[config.mk]
export PLATFORM = asap7
export DESIGN_NAME = sl_transmitter_flat
export DESIGN_NICKNAME = d
export VERILOG_FILES = /design/src/rtl/sl_pkg.sv /design/src/rtl/sl_transmitter_if.sv /design/src/rtl/sl_symbol_gen.sv /design/src/rtl/sl_transmitter.sv /design/src/flat_wrapper.sv
export SDC_FILE = /design/constraint.sdc
export NUM_CORES = 1
export LEC_CHECK = 0
export ABC_CLOCK_PERIOD_IN_PS = 290
export BUFFER_PORTS_ARGS = -buffer_cell BUFx2_ASAP7_75t_R
export CAP_MARGIN = 20
export CORE_ASPECT_RATIO = 0.6
export CORE_MARGIN = 1
export CORE_UTILIZATION = 57
export CORNER = BC
export CTS_BUF_LIST = BUFx4_ASAP7_75t_R
export DETAILED_ROUTE_END_ITERATION = 6
export HOLD_SLACK_MARGIN = 10.0
export PLACE_DENSITY = 0.91
export SLEW_MARGIN = 20
export SYNTH_ARGS = -nofsm -noshare
export SYNTH_HDL_FRONTEND = slang
export SYNTH_HIERARCHICAL = 1
export SYNTH_MINIMUM_KEEP_SIZE = 0
export SYNTH_SLANG_ARGS = --single-unit
[constraint.sdc]
# times in ps, capacitances in fF
create_clock -name clk -period 290 [get_ports clk]
set_input_delay 87 -clock clk [delete_from_list [all_inputs] [get_ports clk]]
set_output_delay 87 -clock clk [all_outputs]
set_load 0.5 [all_outputs]
[src/rtl/sl_pkg.sv]
`default_nettype none
// ============================================================================
//  Module      : sl_pkg
//  Description : Shared SL definitions used by the transmitter, the receiver
//                and the APB bridge: FSM state encoding, line symbol types,
//                configuration-register field positions and bit-quantity
//                limits, plus the bit-quantity clamp helper.
//  Revision    : 1.0 - initial release
// ============================================================================
package sl_pkg;

    // Transmitter FSM state encoding
    typedef enum logic [2:0] {
        ST_IDLE   = 3'd0,
        ST_DATA   = 3'd1,
        ST_PARITY = 3'd2,
        ST_STOP   = 3'd3,
        ST_GAP    = 3'd4
    } sl_state_e;

    // Symbol requested from the symbol generator
    typedef enum logic [1:0] {
        SYM_IDLE = 2'd0,
        SYM_ZERO = 2'd1,
        SYM_ONE  = 2'd2,
        SYM_STOP = 2'd3
    } sl_sym_e;

    // Configuration register field positions
    localparam int PCE = 0;
    localparam int BQL = 1;
    localparam int BQH = 6;

    // Bit quantity limits
    localparam int BQ_MIN = 8;
    localparam int BQ_MAX = 32;

    // Clamp a requested bit quantity into BQ_MIN..BQ_MAX
    function automatic logic [5:0] bq_clamp(input logic [5:0] bq);
        if (bq < 6'(BQ_MIN)) begin
            return 6'(BQ_MIN);
        end
        if (bq > 6'(BQ_MAX)) begin
            return 6'(BQ_MAX);
        end
        return bq;
    endfunction

endpackage
`default_nettype wire

[src/rtl/sl_transmitter_if.sv]
`default_nettype none
// ============================================================================
//  Module      : sl_transmitter_if
//  Description : Word/handshake/line bundle of the SL transmitter.
//                master : the word source (APB bridge side).
//                slave  : the transmitter.
//  Signals     : tx_data[31:0], cfg_bq[5:0], cfg_pce, tx_valid   (to slave)
//                tx_ready, tx_busy, tx_done, sl0_o, sl1_o          (from slave)
//  Revision    : 1.0 - initial release
// ============================================================================
interface sl_transmitter_if;
    import sl_pkg::*;

    logic [31:0]      tx_data;
    logic [BQH-BQL:0] cfg_bq;
    logic             cfg_pce;
    logic             tx_valid;
    logic             tx_ready;
    logic             tx_busy;
    logic             tx_done;
    logic             sl0_o;
    logic             sl1_o;

    modport master (
        output tx_data, cfg_bq, cfg_pce, tx_valid,
        input  tx_ready, tx_busy, tx_done, sl0_o, sl1_o
    );

    modport slave (
        input  tx_data, cfg_bq, cfg_pce, tx_valid,
        output tx_ready, tx_busy, tx_done, sl0_o, sl1_o
    );

endinterface
`default_nettype wire

[src/rtl/sl_symbol_gen.sv]
`default_nettype none
// ============================================================================
//  Module      : sl_symbol_gen
//  Description : Symbol timing for the SL line. Owns the per-symbol cycle
//                counter and the symbol-end strobe, and drives the registered
//                SL0/SL1 lines low for the first PULSE_LEN cycles of each
//                ZERO/ONE/STOP symbol.
//  Ports       : clk, rst_n   - clock, async active-low reset
//                i_run        - counter runs while high, held at 0 otherwise
//                i_sym        - symbol type for the current cycle
//                o_sym_end    - last cycle of the current symbol
//                o_sl0/o_sl1  - registered line drives, idle high
//  Revision    : 1.0 - initial release
// ============================================================================
module sl_symbol_gen
    import sl_pkg::*;
#(
    parameter int BIT_PERIOD = 16,
    parameter int PULSE_LEN  = 8
) (
    input  wire logic    clk,
    input  wire logic    rst_n,
    input  wire logic    i_run,
    input  wire sl_sym_e i_sym,
    output logic         o_sym_end,
    output logic         o_sl0,
    output logic         o_sl1
);

    localparam int                 c_cnt_w = (BIT_PERIOD > 1) ? $clog2(BIT_PERIOD) : 1;
    localparam logic [c_cnt_w-1:0] c_last  = c_cnt_w'(BIT_PERIOD - 1);
    localparam logic [c_cnt_w-1:0] c_pulse = c_cnt_w'(PULSE_LEN);

    logic [c_cnt_w-1:0] r_cnt;
    logic               r_sl0;
    logic               r_sl1;
    logic               w_low;
    logic               w_drv0;
    logic               w_drv1;

    assign o_sym_end = i_run && (r_cnt == c_last);
    assign w_low     = i_run && (r_cnt < c_pulse);
    assign w_drv0    = w_low && ((i_sym == SYM_ZERO) || (i_sym == SYM_STOP));
    assign w_drv1    = w_low && ((i_sym == SYM_ONE)  || (i_sym == SYM_STOP));

    always_ff @(posedge clk or negedge rst_n) begin
        if (!rst_n) begin
            r_cnt <= '0;
        end else if (!i_run || o_sym_end) begin
            r_cnt <= '0;
        end else begin
            r_cnt <= r_cnt + c_cnt_w'(1);
        end
    end

    // Line drives are registered, so the line trails the symbol state by one cycle
    always_ff @(posedge clk or negedge rst_n) begin
        if (!rst_n) begin
            r_sl0 <= 1'b1;
            r_sl1 <= 1'b1;
        end else begin
            r_sl0 <= ~w_drv0;
            r_sl1 <= ~w_drv1;
        end
    end

    assign o_sl0 = r_sl0;
    assign o_sl1 = r_sl1;

endmodule
`default_nettype wire

[src/rtl/sl_transmitter.sv]
`default_nettype none
// ============================================================================
//  Module      : sl_transmitter
//  Description : Serialises one word onto the two-wire SL line, LSB first:
//                a low pulse on SL0 is a 0, on SL1 a 1, both low is the stop
//                symbol. Sequence: DATA (N symbols) -> PARITY (optional) ->
//                STOP -> GAP (GAP_BITS idle symbols) -> IDLE.
//  Ports       : clk, rst_n   - SL core clock, async active-low reset
//                bus (slave)  - tx_data, cfg_bq, cfg_pce, tx_valid in;
//                               tx_ready, tx_busy, tx_done, sl0_o, sl1_o out
//  Config      : SL_TX_PARITY_EN - when defined, cfg_pce is honoured and an
//                odd-parity symbol follows the data; otherwise no parity.
//  Revision    : 1.0 - initial release
// ============================================================================
module sl_transmitter
    import sl_pkg::*;
#(
    parameter int BIT_PERIOD = 16,
    parameter int PULSE_LEN  = 8,
    parameter int GAP_BITS   = 2
) (
    input  wire logic       clk,
    input  wire logic       rst_n,
    sl_transmitter_if.slave bus
);

    localparam logic [5:0] c_gap_last = 6'(GAP_BITS - 1);

    sl_state_e   r_state;
    sl_state_e   w_next_state;
    sl_sym_e     w_sym;
    logic [31:0] r_shift;
    logic [5:0]  r_nbits;
    logic [5:0]  r_bit_cnt;
    logic        r_done;
    logic        w_accept;
    logic        w_run;
    logic        w_sym_end;
    logic        w_last_bit;
    logic        w_last_gap;
    logic [5:0]  w_nbits;
`ifdef SL_TX_PARITY_EN
    logic        r_par_en;
    logic        r_parity;
    logic [31:0] w_mask;
`endif

    assign w_accept   = (r_state == ST_IDLE) && bus.tx_valid;
    assign w_run      = (r_state != ST_IDLE);
    assign w_nbits    = bq_clamp(bus.cfg_bq);
    assign w_last_bit = (r_bit_cnt == (r_nbits - 6'd1));
    assign w_last_gap = (r_bit_cnt == c_gap_last);
`ifdef SL_TX_PARITY_EN
    // Keep only the N bits that will actually be sent (N is 8..32)
    assign w_mask     = 32'hFFFF_FFFF >> (6'd32 - w_nbits);
`endif

    // ---------------------------------------------------------------- state
    always_ff @(posedge clk or negedge rst_n) begin
        if (!rst_n) begin
            r_state <= ST_IDLE;
        end else begin
            r_state <= w_next_state;
        end
    end

    // ----------------------------------------------------------- next state
    always_comb begin
        w_next_state = r_state;
        case (r_state)
            ST_IDLE: begin
                if (bus.tx_valid) begin
                    w_next_state = ST_DATA;
                end
            end
            ST_DATA: begin
                if (w_sym_end && w_last_bit) begin
`ifdef SL_TX_PARITY_EN
                    w_next_state = r_par_en ? ST_PARITY : ST_STOP;
`else
                    w_next_state = ST_STOP;
`endif
                end
            end
`ifdef SL_TX_PARITY_EN
            ST_PARITY: begin
                if (w_sym_end) begin
                    w_next_state = ST_STOP;
                end
            end
`endif
            ST_STOP: begin
                if (w_sym_end) begin
                    w_next_state = ST_GAP;
                end
            end
            ST_GAP: begin
                if (w_sym_end && w_last_gap) begin
                    w_next_state = ST_IDLE;
                end
            end
            default: w_next_state = ST_IDLE;
        endcase
    end

    // -------------------------------------------------------------- outputs
    always_comb begin
        w_sym = SYM_IDLE;
        case (r_state)
            ST_DATA:   w_sym = r_shift[0] ? SYM_ONE : SYM_ZERO;
`ifdef SL_TX_PARITY_EN
            ST_PARITY: w_sym = r_parity ? SYM_ONE : SYM_ZERO;
`endif
            ST_STOP:   w_sym = SYM_STOP;
            default:   w_sym = SYM_IDLE;
        endcase
    end

    // ------------------------------------------------------------- datapath
    // The bit counter counts data symbols in DATA and idle symbols in GAP;
    // it is zero on entry to both states.
    always_ff @(posedge clk or negedge rst_n) begin
        if (!rst_n) begin
            r_shift   <= '0;
            r_nbits   <= 6'(BQ_MIN);
            r_bit_cnt <= '0;
`ifdef SL_TX_PARITY_EN
            r_par_en  <= 1'b0;
            r_parity  <= 1'b0;
`endif
        end else if (w_accept) begin
            r_shift   <= bus.tx_data;
            r_nbits   <= w_nbits;
            r_bit_cnt <= '0;
`ifdef SL_TX_PARITY_EN
            r_par_en  <= bus.cfg_pce;
            // Odd parity: ones in data plus parity bit is odd
            r_parity  <= ~^(bus.tx_data & w_mask);
`endif
        end else if (w_sym_end) begin
            if (r_state == ST_DATA) begin
                r_shift <= r_shift >> 1;
            end
            if (((r_state == ST_DATA) && !w_last_bit) ||
                ((r_state == ST_GAP)  && !w_last_gap)) begin
                r_bit_cnt <= r_bit_cnt + 6'd1;
            end else begin
                r_bit_cnt <= '0;
            end
        end
    end

    // Registered so it lines up with the last line cycle of the stop symbol
    always_ff @(posedge clk or negedge rst_n) begin
        if (!rst_n) begin
            r_done <= 1'b0;
        end else begin
            r_done <= (r_state == ST_STOP) && w_sym_end;
        end
    end

    sl_symbol_gen #(
        .BIT_PERIOD (BIT_PERIOD),
        .PULSE_LEN  (PULSE_LEN)
    ) u_symbol_gen (
        .clk       (clk),
        .rst_n     (rst_n),
        .i_run     (w_run),
        .i_sym     (w_sym),
        .o_sym_end (w_sym_end),
        .o_sl0     (bus.sl0_o),
        .o_sl1     (bus.sl1_o)
    );

    assign bus.tx_ready = (r_state == ST_IDLE);
    assign bus.tx_busy  = (r_state != ST_IDLE);
    assign bus.tx_done  = r_done;

endmodule
`default_nettype wire
[src/flat_wrapper.sv]
// flat-port wrapper written by rule: the top's interface ports become plain ports
module sl_transmitter_flat import sl_pkg::*;
#(
    parameter int BIT_PERIOD = 16,
    parameter int PULSE_LEN  = 8,
    parameter int GAP_BITS   = 2
)
  (clk, rst_n, bus_tx_data, bus_cfg_bq, bus_cfg_pce, bus_tx_valid, bus_tx_ready, bus_tx_busy, bus_tx_done, bus_sl0_o, bus_sl1_o);
  sl_transmitter_if bus_i ();
  input  wire logic clk;
  input  wire logic rst_n;
  input wire logic [$bits(bus_i.tx_data)-1:0] bus_tx_data;
  input wire logic [$bits(bus_i.cfg_bq)-1:0] bus_cfg_bq;
  input wire logic [$bits(bus_i.cfg_pce)-1:0] bus_cfg_pce;
  input wire logic [$bits(bus_i.tx_valid)-1:0] bus_tx_valid;
  output wire logic [$bits(bus_i.tx_ready)-1:0] bus_tx_ready;
  output wire logic [$bits(bus_i.tx_busy)-1:0] bus_tx_busy;
  output wire logic [$bits(bus_i.tx_done)-1:0] bus_tx_done;
  output wire logic [$bits(bus_i.sl0_o)-1:0] bus_sl0_o;
  output wire logic [$bits(bus_i.sl1_o)-1:0] bus_sl1_o;
  assign bus_i.tx_data = bus_tx_data;
  assign bus_i.cfg_bq = bus_cfg_bq;
  assign bus_i.cfg_pce = bus_cfg_pce;
  assign bus_i.tx_valid = bus_tx_valid;
  assign bus_tx_ready = bus_i.tx_ready;
  assign bus_tx_busy = bus_i.tx_busy;
  assign bus_tx_done = bus_i.tx_done;
  assign bus_sl0_o = bus_i.sl0_o;
  assign bus_sl1_o = bus_i.sl1_o;
  sl_transmitter #(.BIT_PERIOD(BIT_PERIOD), .PULSE_LEN(PULSE_LEN), .GAP_BITS(GAP_BITS)) u_core (.clk(clk), .rst_n(rst_n), .bus(bus_i));
endmodule
==> results of run 1 <==
==> final cells by class <==
type	instances	area [um^2]
tie cells	54	2.36
clock inverters	1	0.0875
fillers	364	22.1
multi-input cells	189	20.5
well taps	48	1.40
inverters	24	1.08
repair buffers	58	4.59
flip-flops and latches	54	20.5
clock buffers	6	0.612
==> layer usage <==
| layer | vias up | global-route usage | routed length, um |
|---|---|---|---|
| M7 | - | 0 | 0 |
| M6 | 0 | 0 | 0 |
| M5 | 0 | 0.0247 | 29 |
| M4 | 30 | 0.0230 | 97 |
| M3 | 243 | 0.152 | 365 |
| M2 | 1649 | 0.213 | 289 |
| M1 | 1136 | - | - |
==> kinds of logic after synthesis <==
family          share of synthesized area
other cells                       0.00199
xor+xnor                           0.0444
simple gates                        0.169
buf+inv                            0.0689
flops                               0.465
compound gates                      0.251
==> report_power, final <==
| group | leakage [nW] | total, mW | internal [mW] | switching [mW] |
|---|---|---|---|---|
| combinational | 20.5 | 0.0942 | 0.0414 | 0.0528 |
| clock | 0.522 | 0.137 | 0.0522 | 0.0846 |
| sequential | 6.39 | 0.235 | 0.225 | 0.00934 |
==> worst reg2reg max path, delay by kind of cell (launching register included) <==
kind            cells  stage delay [ps]
compound gates      3               53
flops               1               47
simple gates        3               87
buf+inv             5               66
==> Yosys cell counts (all sizes together), types with 4 or more instances <==
| cell type | number |
|---|---|
| DFFASRHQN | 54 |
| INV | 24 |
| OR3 | 8 |
| OAI21 | 4 |
| AND2 | 7 |
| NAND2 | 39 |
| OA21 | 7 |
| BUF | 19 |
| XOR2 | 5 |
| AND3 | 10 |
| AOI21 | 32 |
| NOR2 | 5 |
| XNOR2 | 7 |
| AO21 | 10 |
| OA211 | 39 |
==> worst min-delay path by stage <==
stage                            start                  to  depth (start not counted)
detailed placement   u_core/r_shift[8]   u_core/r_shift[8]                          1
finish               u_core/r_shift[8]   u_core/r_shift[8]                          1
CTS                  u_core/r_shift[8]   u_core/r_shift[8]                          1
global placement    u_core/r_shift[25]  u_core/r_shift[25]                          1
global route         u_core/r_shift[9]   u_core/r_shift[9]                          1
floorplan           u_core/r_shift[10]  u_core/r_shift[10]                          1
==> stage by stage <==
step / area (um^2) / setup WS, ps / util / std cells
final: 51.1 / 25.9 / 0.698 / 434
after global routing: 51.1 / 21.4 / 0.698 / 434
after CTS: 51.1 / 28.2 / 0.698 / 434
after detailed placement: 50.4 / 32.0 / 0.689 / 427
after global placement: 50.4 / 34.7 / 0.689 / 427
after floorplan: 46.3 / 8.40 / - / 340
==> cell usage in the layout (no fill, tap or decap), drive strengths merged, types with 8 or more instances in the layout <==
master and instances:
TIEHI 54, BUF 64, OR3 8, AO21 10
AOI21 32, DFFASRHQN 54, AND3 10, NAND2 39
INV 25, OA211 39
==> state kept, by name, summed over array words and instances, names as in the netlist <==
register,flops
u_core/bus.tx_done,1
u_core/r_bit_cnt,6
u_core/r_nbits,6
u_core/r_shift,32
u_core/r_state,3
u_core/u_symbol_gen/o_sl0,1
u_core/u_symbol_gen/o_sl1,1
u_core/u_symbol_gen/r_cnt,4
==> metrics.txt, run 1 <==
end point of the critical path=u_core/r_shift[4]; Synthesis Warnings=34; Critical R2R Launch=u_core/r_state[2]; startpoint types=flip-flop; synth unique cells=33; post-synthesis cell type with the largest combined area=DFFASRHQNx1_ASAP7_75t_R; number of register bits inferred by synthesis=54; number of endpoints failing setup at the final stage=0; number of pins exceeding their max-slew limit in the final report=0; cells traversed along the worst timing path=AND3x1 > INVx1 > INVx1 > OR3x1 > INVx2 > INVx2 > OA21x2 > AO32x1 > OR3x2 > BUFx3 > AOI21x1; count of unresolved DRC violations after routing=0; Crit. path cell count=11; clock-pin slew on the worst setup and hold paths=19 ps; GRT Resource Usage Total=0.0838; Starting DRT DRC Count=between 70 and 80; diode count=0; unrepaired setup endpoints after global routing=no; outcome=completed; power density normalized to cell area=9120 nW/um^2; total number of placement rows=24; routed via count divided by cell count=7.05; Clock Skews=4.29 ps; count of buffers inserted at the top-level ports=45; Peak VDD IR=between 4 and 5 mV; R2R depth=11; pin count of the biggest net entering global routing=40; Synth Flop Type=DFFASRHQNx1_ASAP7_75t_R; syn avg cell area=0.153 um^2; area inside the core boundary=between 70 and 80 um^2; H-Tree Level Count=2; Hold/Removal Path Class=flip-flop to flip-flop; register-to-register setup slack=26 ps; overall power consumption=between 0.4 and 0.5 mW; detailed-route wire length=approximately 780 um; buffers inserted during post-CTS setup optimization=0; half-perimeter wire length after placement=about 600 um; Post-CTS Hold Fix Bufs=0; share of flip-flops with an asynchronous set or reset after synthesis=1.00; number of maximum-capacitance violations=0; CP required=320 ps; CP max stage cell=DFFASRHQNx1_ASAP7_75t_R; global route total overflow=0; sequential fraction of the synthesis area=0.465; total die area=118 um^2; Worst path max stage delay=47 ps; highest fanout seen on the critical path=10; Final Hold Viols=0; worst setup path startpoint=u_core/r_state[2]; Clock Sink Count=54; initial core utilization=0.602; root buffer cell=BUFx4_ASAP7_75t_R; end of the worst register-to-register path=u_core/r_shift[4]; worst hold-check slack=38.4 ps; ranking of synthesized cells by area=DFFASRHQNx1_ASAP7_75t_R (46%), OA211x2_ASAP7_75t_R (10%), AOI21x1_ASAP7_75t_R (8.5%), NAND2x1_ASAP7_75t_R (7.7%), INVx1_ASAP7_75t_R (2.2%); Final Net Count=428; Yosys top cell area share=0.465; vias in the first global route=2772; proportion of layout cells with a drive suffix above 1=0.365; instance count of the mapped netlist=288; Die Y=8.81 um; number of clock buffers inserted by TritonCTS=5; wire per inst=1.80 um; global-route wire length before repair=1300 um; buffers and inverters on the worst path=5; post-CTS sizing=0; clock latency at the later pin of the worst-skew pair=~44 ps; share of the cycle needed by the critical path after routing=0.911; type of the worst setup path=flip-flop to flip-flop; slew at the pin closest to its max-slew limit=about 60 ps; relative slew slack=0.812; highest clock rate=3790 MHz; layout-stage area growth over the synthesis result=16.0%; CTS tree=done; total standard cell area after synthesis=between 40 and 50 um^2; total via count in the routed design=3058; number of top-level pins=47; routability congestion estimate from global placement=between 0.5 and 0.6; detailed-router iteration count before antenna repair=4; setup TNS=0 ps; endpoint kind of the worst setup timing path=flip-flop; family of cells with the greatest summed delay on the critical path=simple AND/OR/NAND/NOR gates; data arrival time at the worst-slack endpoint=294 ps; post-route antenna net violation count=0; Leakage=between 20 and 30 nW; Longest Clk Path Bufs=2; chip width=13.3 um; Min Clock Period, post-route=264 ps
No activity file was read; power rests on OpenSTA's default activity.
==> run 2: changes to the inputs <==
--- a/config.mk
+++ b/config.mk
@@ -19,6 +19,4 @@
 export SLEW_MARGIN = 20
 export SYNTH_ARGS = -nofsm -noshare
 export SYNTH_HDL_FRONTEND = slang
-export SYNTH_HIERARCHICAL = 1
-export SYNTH_MINIMUM_KEEP_SIZE = 0
 export SYNTH_SLANG_ARGS = --single-unit
==> run 2 against run 1 <==
Effect of this change:
- first-iteration DRC count is 16% lower
- power grew to 2.7 times the previous value
- routed wire length shrank 4.9%
- clock power barely moved
- worst setup slack got worse by 5.5 ps
- register-to-register slack got worse by 6 ps
- global-route usage is 0.11 points lower
- combinational power grew to 6.2 times the previous value
- hold slack better by 0.41 ps
- critical path depth down 4
- area after synthesis fell by 3.3%
- clock-buffer cell count shrank 1
==> metrics.txt, run 2 <==
slew at the pin closest to its max-slew limit=119 ps (was 60.2 ps); Clock Sink Count=54 (unchanged); wire per inst=1.77 um (was 1.80 um); Post-synth top cells=DFFASRHQNx1_ASAP7_75t_R (54), NAND2x1_ASAP7_75t_R (39), OA211x2_ASAP7_75t_R (35) (was DFFASRHQNx1_ASAP7_75t_R (54), NAND2x1_ASAP7_75t_R (39), OA211x2_ASAP7_75t_R (39)); highest clock rate=3710 MHz (was 3790 MHz); Critical R2R Launch=u_core.r_state[2] (was u_core/r_state[2]); Worst path max stage delay=63 ps (was 47 ps); Synthesis Warnings=1 (was 34); detailed-route wire length=743 um (was 781 um); end of the worst register-to-register path=u_core.r_shift[4] (was u_core/r_shift[4]); Yosys top cell area share=0.481 (was 0.465); number of fill cells=363 (was 364); H-Tree Level Count=2 (unchanged); total die area=114 um^2 (was 118 um^2); diode count=0 (unchanged); Leakage=25.7 nW (was 27.4 nW); routability congestion estimate from global placement=0.507 (was 0.520); Post-CTS Hold Fix Bufs=0 (unchanged); instance count of the mapped netlist=276 (was 288); total via count in the routed design=2889 (was 3058); layout-stage area growth over the synthesis result=15.8% (was 16.0%); share of flip-flops with an asynchronous set or reset after synthesis=1.00 (unchanged); number of maximum-capacitance violations=0 (unchanged); setup TNS=0 ps (unchanged); Hold/Removal Path Class=flip-flop to flip-flop (unchanged); number of top-level pins=47 (unchanged); Synth Flop Type=DFFASRHQNx1_ASAP7_75t_R (unchanged); Clock Skews=3.65 ps (was 4.29 ps); instance count along the most critical hold path=1 (unchanged); synth unique cells=28 (was 33); clock-pin slew on the worst setup and hold paths=23 ps (was 19 ps); post-route antenna net violation count=0 (unchanged); startpoint of the most critical hold path=u_core.r_shift[18] (was u_core/r_shift[8]); startpoint types=flip-flop (unchanged); unrepaired setup endpoints after global routing=no (unchanged); detailed-router iteration count before antenna repair=3 (was 4); most frequent cell after synthesis=DFFASRHQNx1_ASAP7_75t_R (unchanged); outcome=completed (unchanged); leading cell types in the layout, fill and taps excluded=DFFASRHQNx1_ASAP7_75t_R (54), TIEHIx1_ASAP7_75t_R (54), BUFx2_ASAP7_75t_R (45) (unchanged); buffers inserted during post-CTS setup optimization=0 (unchanged); number of register bits inferred by synthesis=54 (unchanged); CP required=320 ps (about the same); power density normalized to cell area=25800 nW/um^2 (was 9120 nW/um^2); registers with the highest flip-flop counts=u_core.r_shift (32), u_core.r_bit_cnt (6), u_core.r_nbits (6) (was u_core/r_shift (32), u_core/r_bit_cnt (6), u_core/r_nbits (6)); pin count of the biggest net entering global routing=45 (was 40); share of the cycle needed by the critical path after routing=0.929 (was 0.911); initial core utilization=0.591 (was 0.602); DP Cell Count=411 (was 427); final instance count without filler cells=419 (was 434); total number of placement rows=24 (unchanged); endpoint kind of the worst setup timing path=flip-flop (unchanged); proportion of layout cells with a drive suffix above 1=0.332 (was 0.365); number of clock buffers inserted by TritonCTS=5 (unchanged); max FFs per register=32 (unchanged); half-perimeter wire length after placement=569 um (was 611 um); ranking of synthesized cells by area=DFFASRHQNx1_ASAP7_75t_R (48%), OA211x2_ASAP7_75t_R (9.6%), AOI21x1_ASAP7_75t_R (8.5%), NAND2x1_ASAP7_75t_R (8.0%), AND3x1_ASAP7_75t_R (2.5%) (was DFFASRHQNx1_ASAP7_75t_R (46%), OA211x2_ASAP7_75t_R (10%), AOI21x1_ASAP7_75t_R (8.5%), NAND2x1_ASAP7_75t_R (7.7%), INVx1_ASAP7_75t_R (2.2%)); number of pins exceeding their max-slew limit in the final report=0 (unchanged); count of buffers inserted at the top-level ports=45 (unchanged); highest fanout seen on the critical path=31 (was 10); sequential fraction of the synthesis area=0.481 (was 0.465); Peak VDD IR=11.6 mV (was 4.39 mV); buffers and inverters on the worst path=1 (was 5); Most common cell on crit path=NAND2x2_ASAP7_75t_R; Die Y=8.69 um (was 8.81 um); final core utilization=0.684 (was 0.698); Hold Path Sink=u_core.r_shift[18] (was u_core/r_shift[8]); post-CTS sizing=0 (unchanged); family of cells with the greatest summed delay on the critical path=compound AO/OA/AOI/OAI gates (was simple AND/OR/NAND/NOR gates); chip width=13.2 um (was 13.3 um); total standard cell area after synthesis=42.6 um^2 (was 44.0 um^2); total routed wire length on the M2 layer=280 um (was 289 um); Starting DRT DRC Count=61 (was 73); Min Clock Period, post-route=270 ps (was 264 ps); number of endpoints failing setup at the final stage=0 (unchanged); CTS tree=done (unchanged); R2R depth=7 (was 11); syn avg cell area=0.154 um^2 (was 0.153 um^2); relative slew slack=0.628 (was 0.812); routed wl M3=345 um (was 365 um); data arrival time at the worst-slack endpoint=300 ps (was 294 ps); CP max stage cell=DFFASRHQNx1_ASAP7_75t_R (unchanged); cells traversed along the worst timing path=AND2x4 > NAND2x2 > INVx6 > NAND2x2 > OAI21x1 > OA211x2 > AOI21x1 (was AND3x1 > INVx1 > INVx1 > OR3x1 > INVx2 > INVx2 > OA21x2 > AO32x1 > OR3x2 > BUFx3 > AOI21x1); post-synthesis cell type with the largest combined area=DFFASRHQNx1_ASAP7_75t_R (unchanged); register ranked first by flip-flop count=u_core.r_shift (was u_core/r_shift); root buffer cell=BUFx4_ASAP7_75t_R (unchanged); clock latency at the later pin of the worst-skew pair=44 ps (about the same); count of unresolved DRC violations after routing=0 (unchanged); global route total overflow=0 (unchanged); Longest Clk Path Bufs=2 (unchanged); vias in the first global route=2639 (was 2772); Final Hold Viols=0 (unchanged); register-to-register setup slack=20 ps (was 26 ps); DR WL M4=94 um (was 97 um); GRT Resource Usage Total=0.0827 (was 0.0838); routed via count divided by cell count=6.89 (was 7.05); type of the worst setup path=flip-flop to flip-flop (unchanged); Final Net Count=412 (was 428); area inside the core boundary=72.1 um^2 (was 73.1 um^2); global-route wire length before repair=1240 um (was 1300 um)
[run 2: cell families (layout without fill, tap and decap cells)]
group | Yosys count | in the layout | share of synthesized area
XOR/XNOR | 10 | 10 | 0.0377
flip-flops | 54 | 54 | 0.481
AO/OA/AOI/OAI | 88 | 88 | 0.233
AND/OR/NAND/NOR | 86 | 86 | 0.188
other | 1 | 54 | 0.00103
buffers and inverters | 37 | 79 | 0.0592
[run 2: worst max-delay path by stage]
stage / slack [ps] / end / start / cells past startpoint
after floorplan: 78 / u_core.r_shift[0] / u_core.r_state[2] / 9
after global placement: 30 / u_core.r_shift[4] / u_core.r_state[2] / 7
after detailed placement: 27 / u_core.r_shift[4] / u_core.r_state[2] / 7
after CTS: 22 / u_core.r_shift[4] / u_core.r_state[2] / 7
after global routing: 10 / u_core.r_shift[4] / u_core.r_state[2] / 7
final: 20 / u_core.r_shift[4] / u_core.r_state[2] / 7
[run 2: area by class of cell]
type / instances / area [um^2] / share of cell area
Clock buffer: 5 / 0.510 / 0.0104
Timing Repair Buffer: 50 / 3.83 / 0.0778
Inverter: 21 / 0.991 / 0.0201
Tie cell: 54 / 2.36 / 0.0479
Tap cell: 48 / 1.40 / 0.0284
Clock inverter: 3 / 0.190 / 0.00385
Multi-Input combinational cell: 184 / 19.5 / 0.396
Sequential cell: 54 / 20.5 / 0.415
[run 2: metal layers]
layer / vias up / part of all wire / track usage
M2: 1556 / 0.38 / 0.203
M1: 1091 / - / -
M5: 0 / 0.031 / 0.0240
M3: 215 / 0.46 / 0.152
M4: 27 / 0.13 / 0.0284
M6: 0 / 0 / 0
M7: - / 0 / 0
[run 2: through the flow]
stage                     total power [mW]  cell area, um^2  hold WS [ps]  setup slack (ps)
after CTS                             1.27             49.3          38.7              21.9
after detailed placement              1.14             48.6          38.7              27.1
after floorplan                       1.08             44.9          37.2              77.5
final                                 1.27             49.3          38.9              20.4
after global placement                1.13             48.6          38.0              30.3
after global routing                  1.32             49.3          39.9              10.2
[run 2: worst reg2reg max path, stage by stage (launching register included)]
cell and delay (ps):
DFFASRHQNx1_ASAP7_75t_R 63, AND2x4_ASAP7_75t_R 26, NAND2x2_ASAP7_75t_R 16, INVx6_ASAP7_75t_R 11
NAND2x2_ASAP7_75t_R 24, OAI21x1_ASAP7_75t_R 51, OA211x2_ASAP7_75t_R 55, AOI21x1_ASAP7_75t_R 11
[run 2: power by group]
part           internal [mW]  total, mW  switching (mW)
Combinational          0.291      0.582           0.291
Clock                 0.0460      0.134          0.0879
Sequential             0.437      0.556           0.119
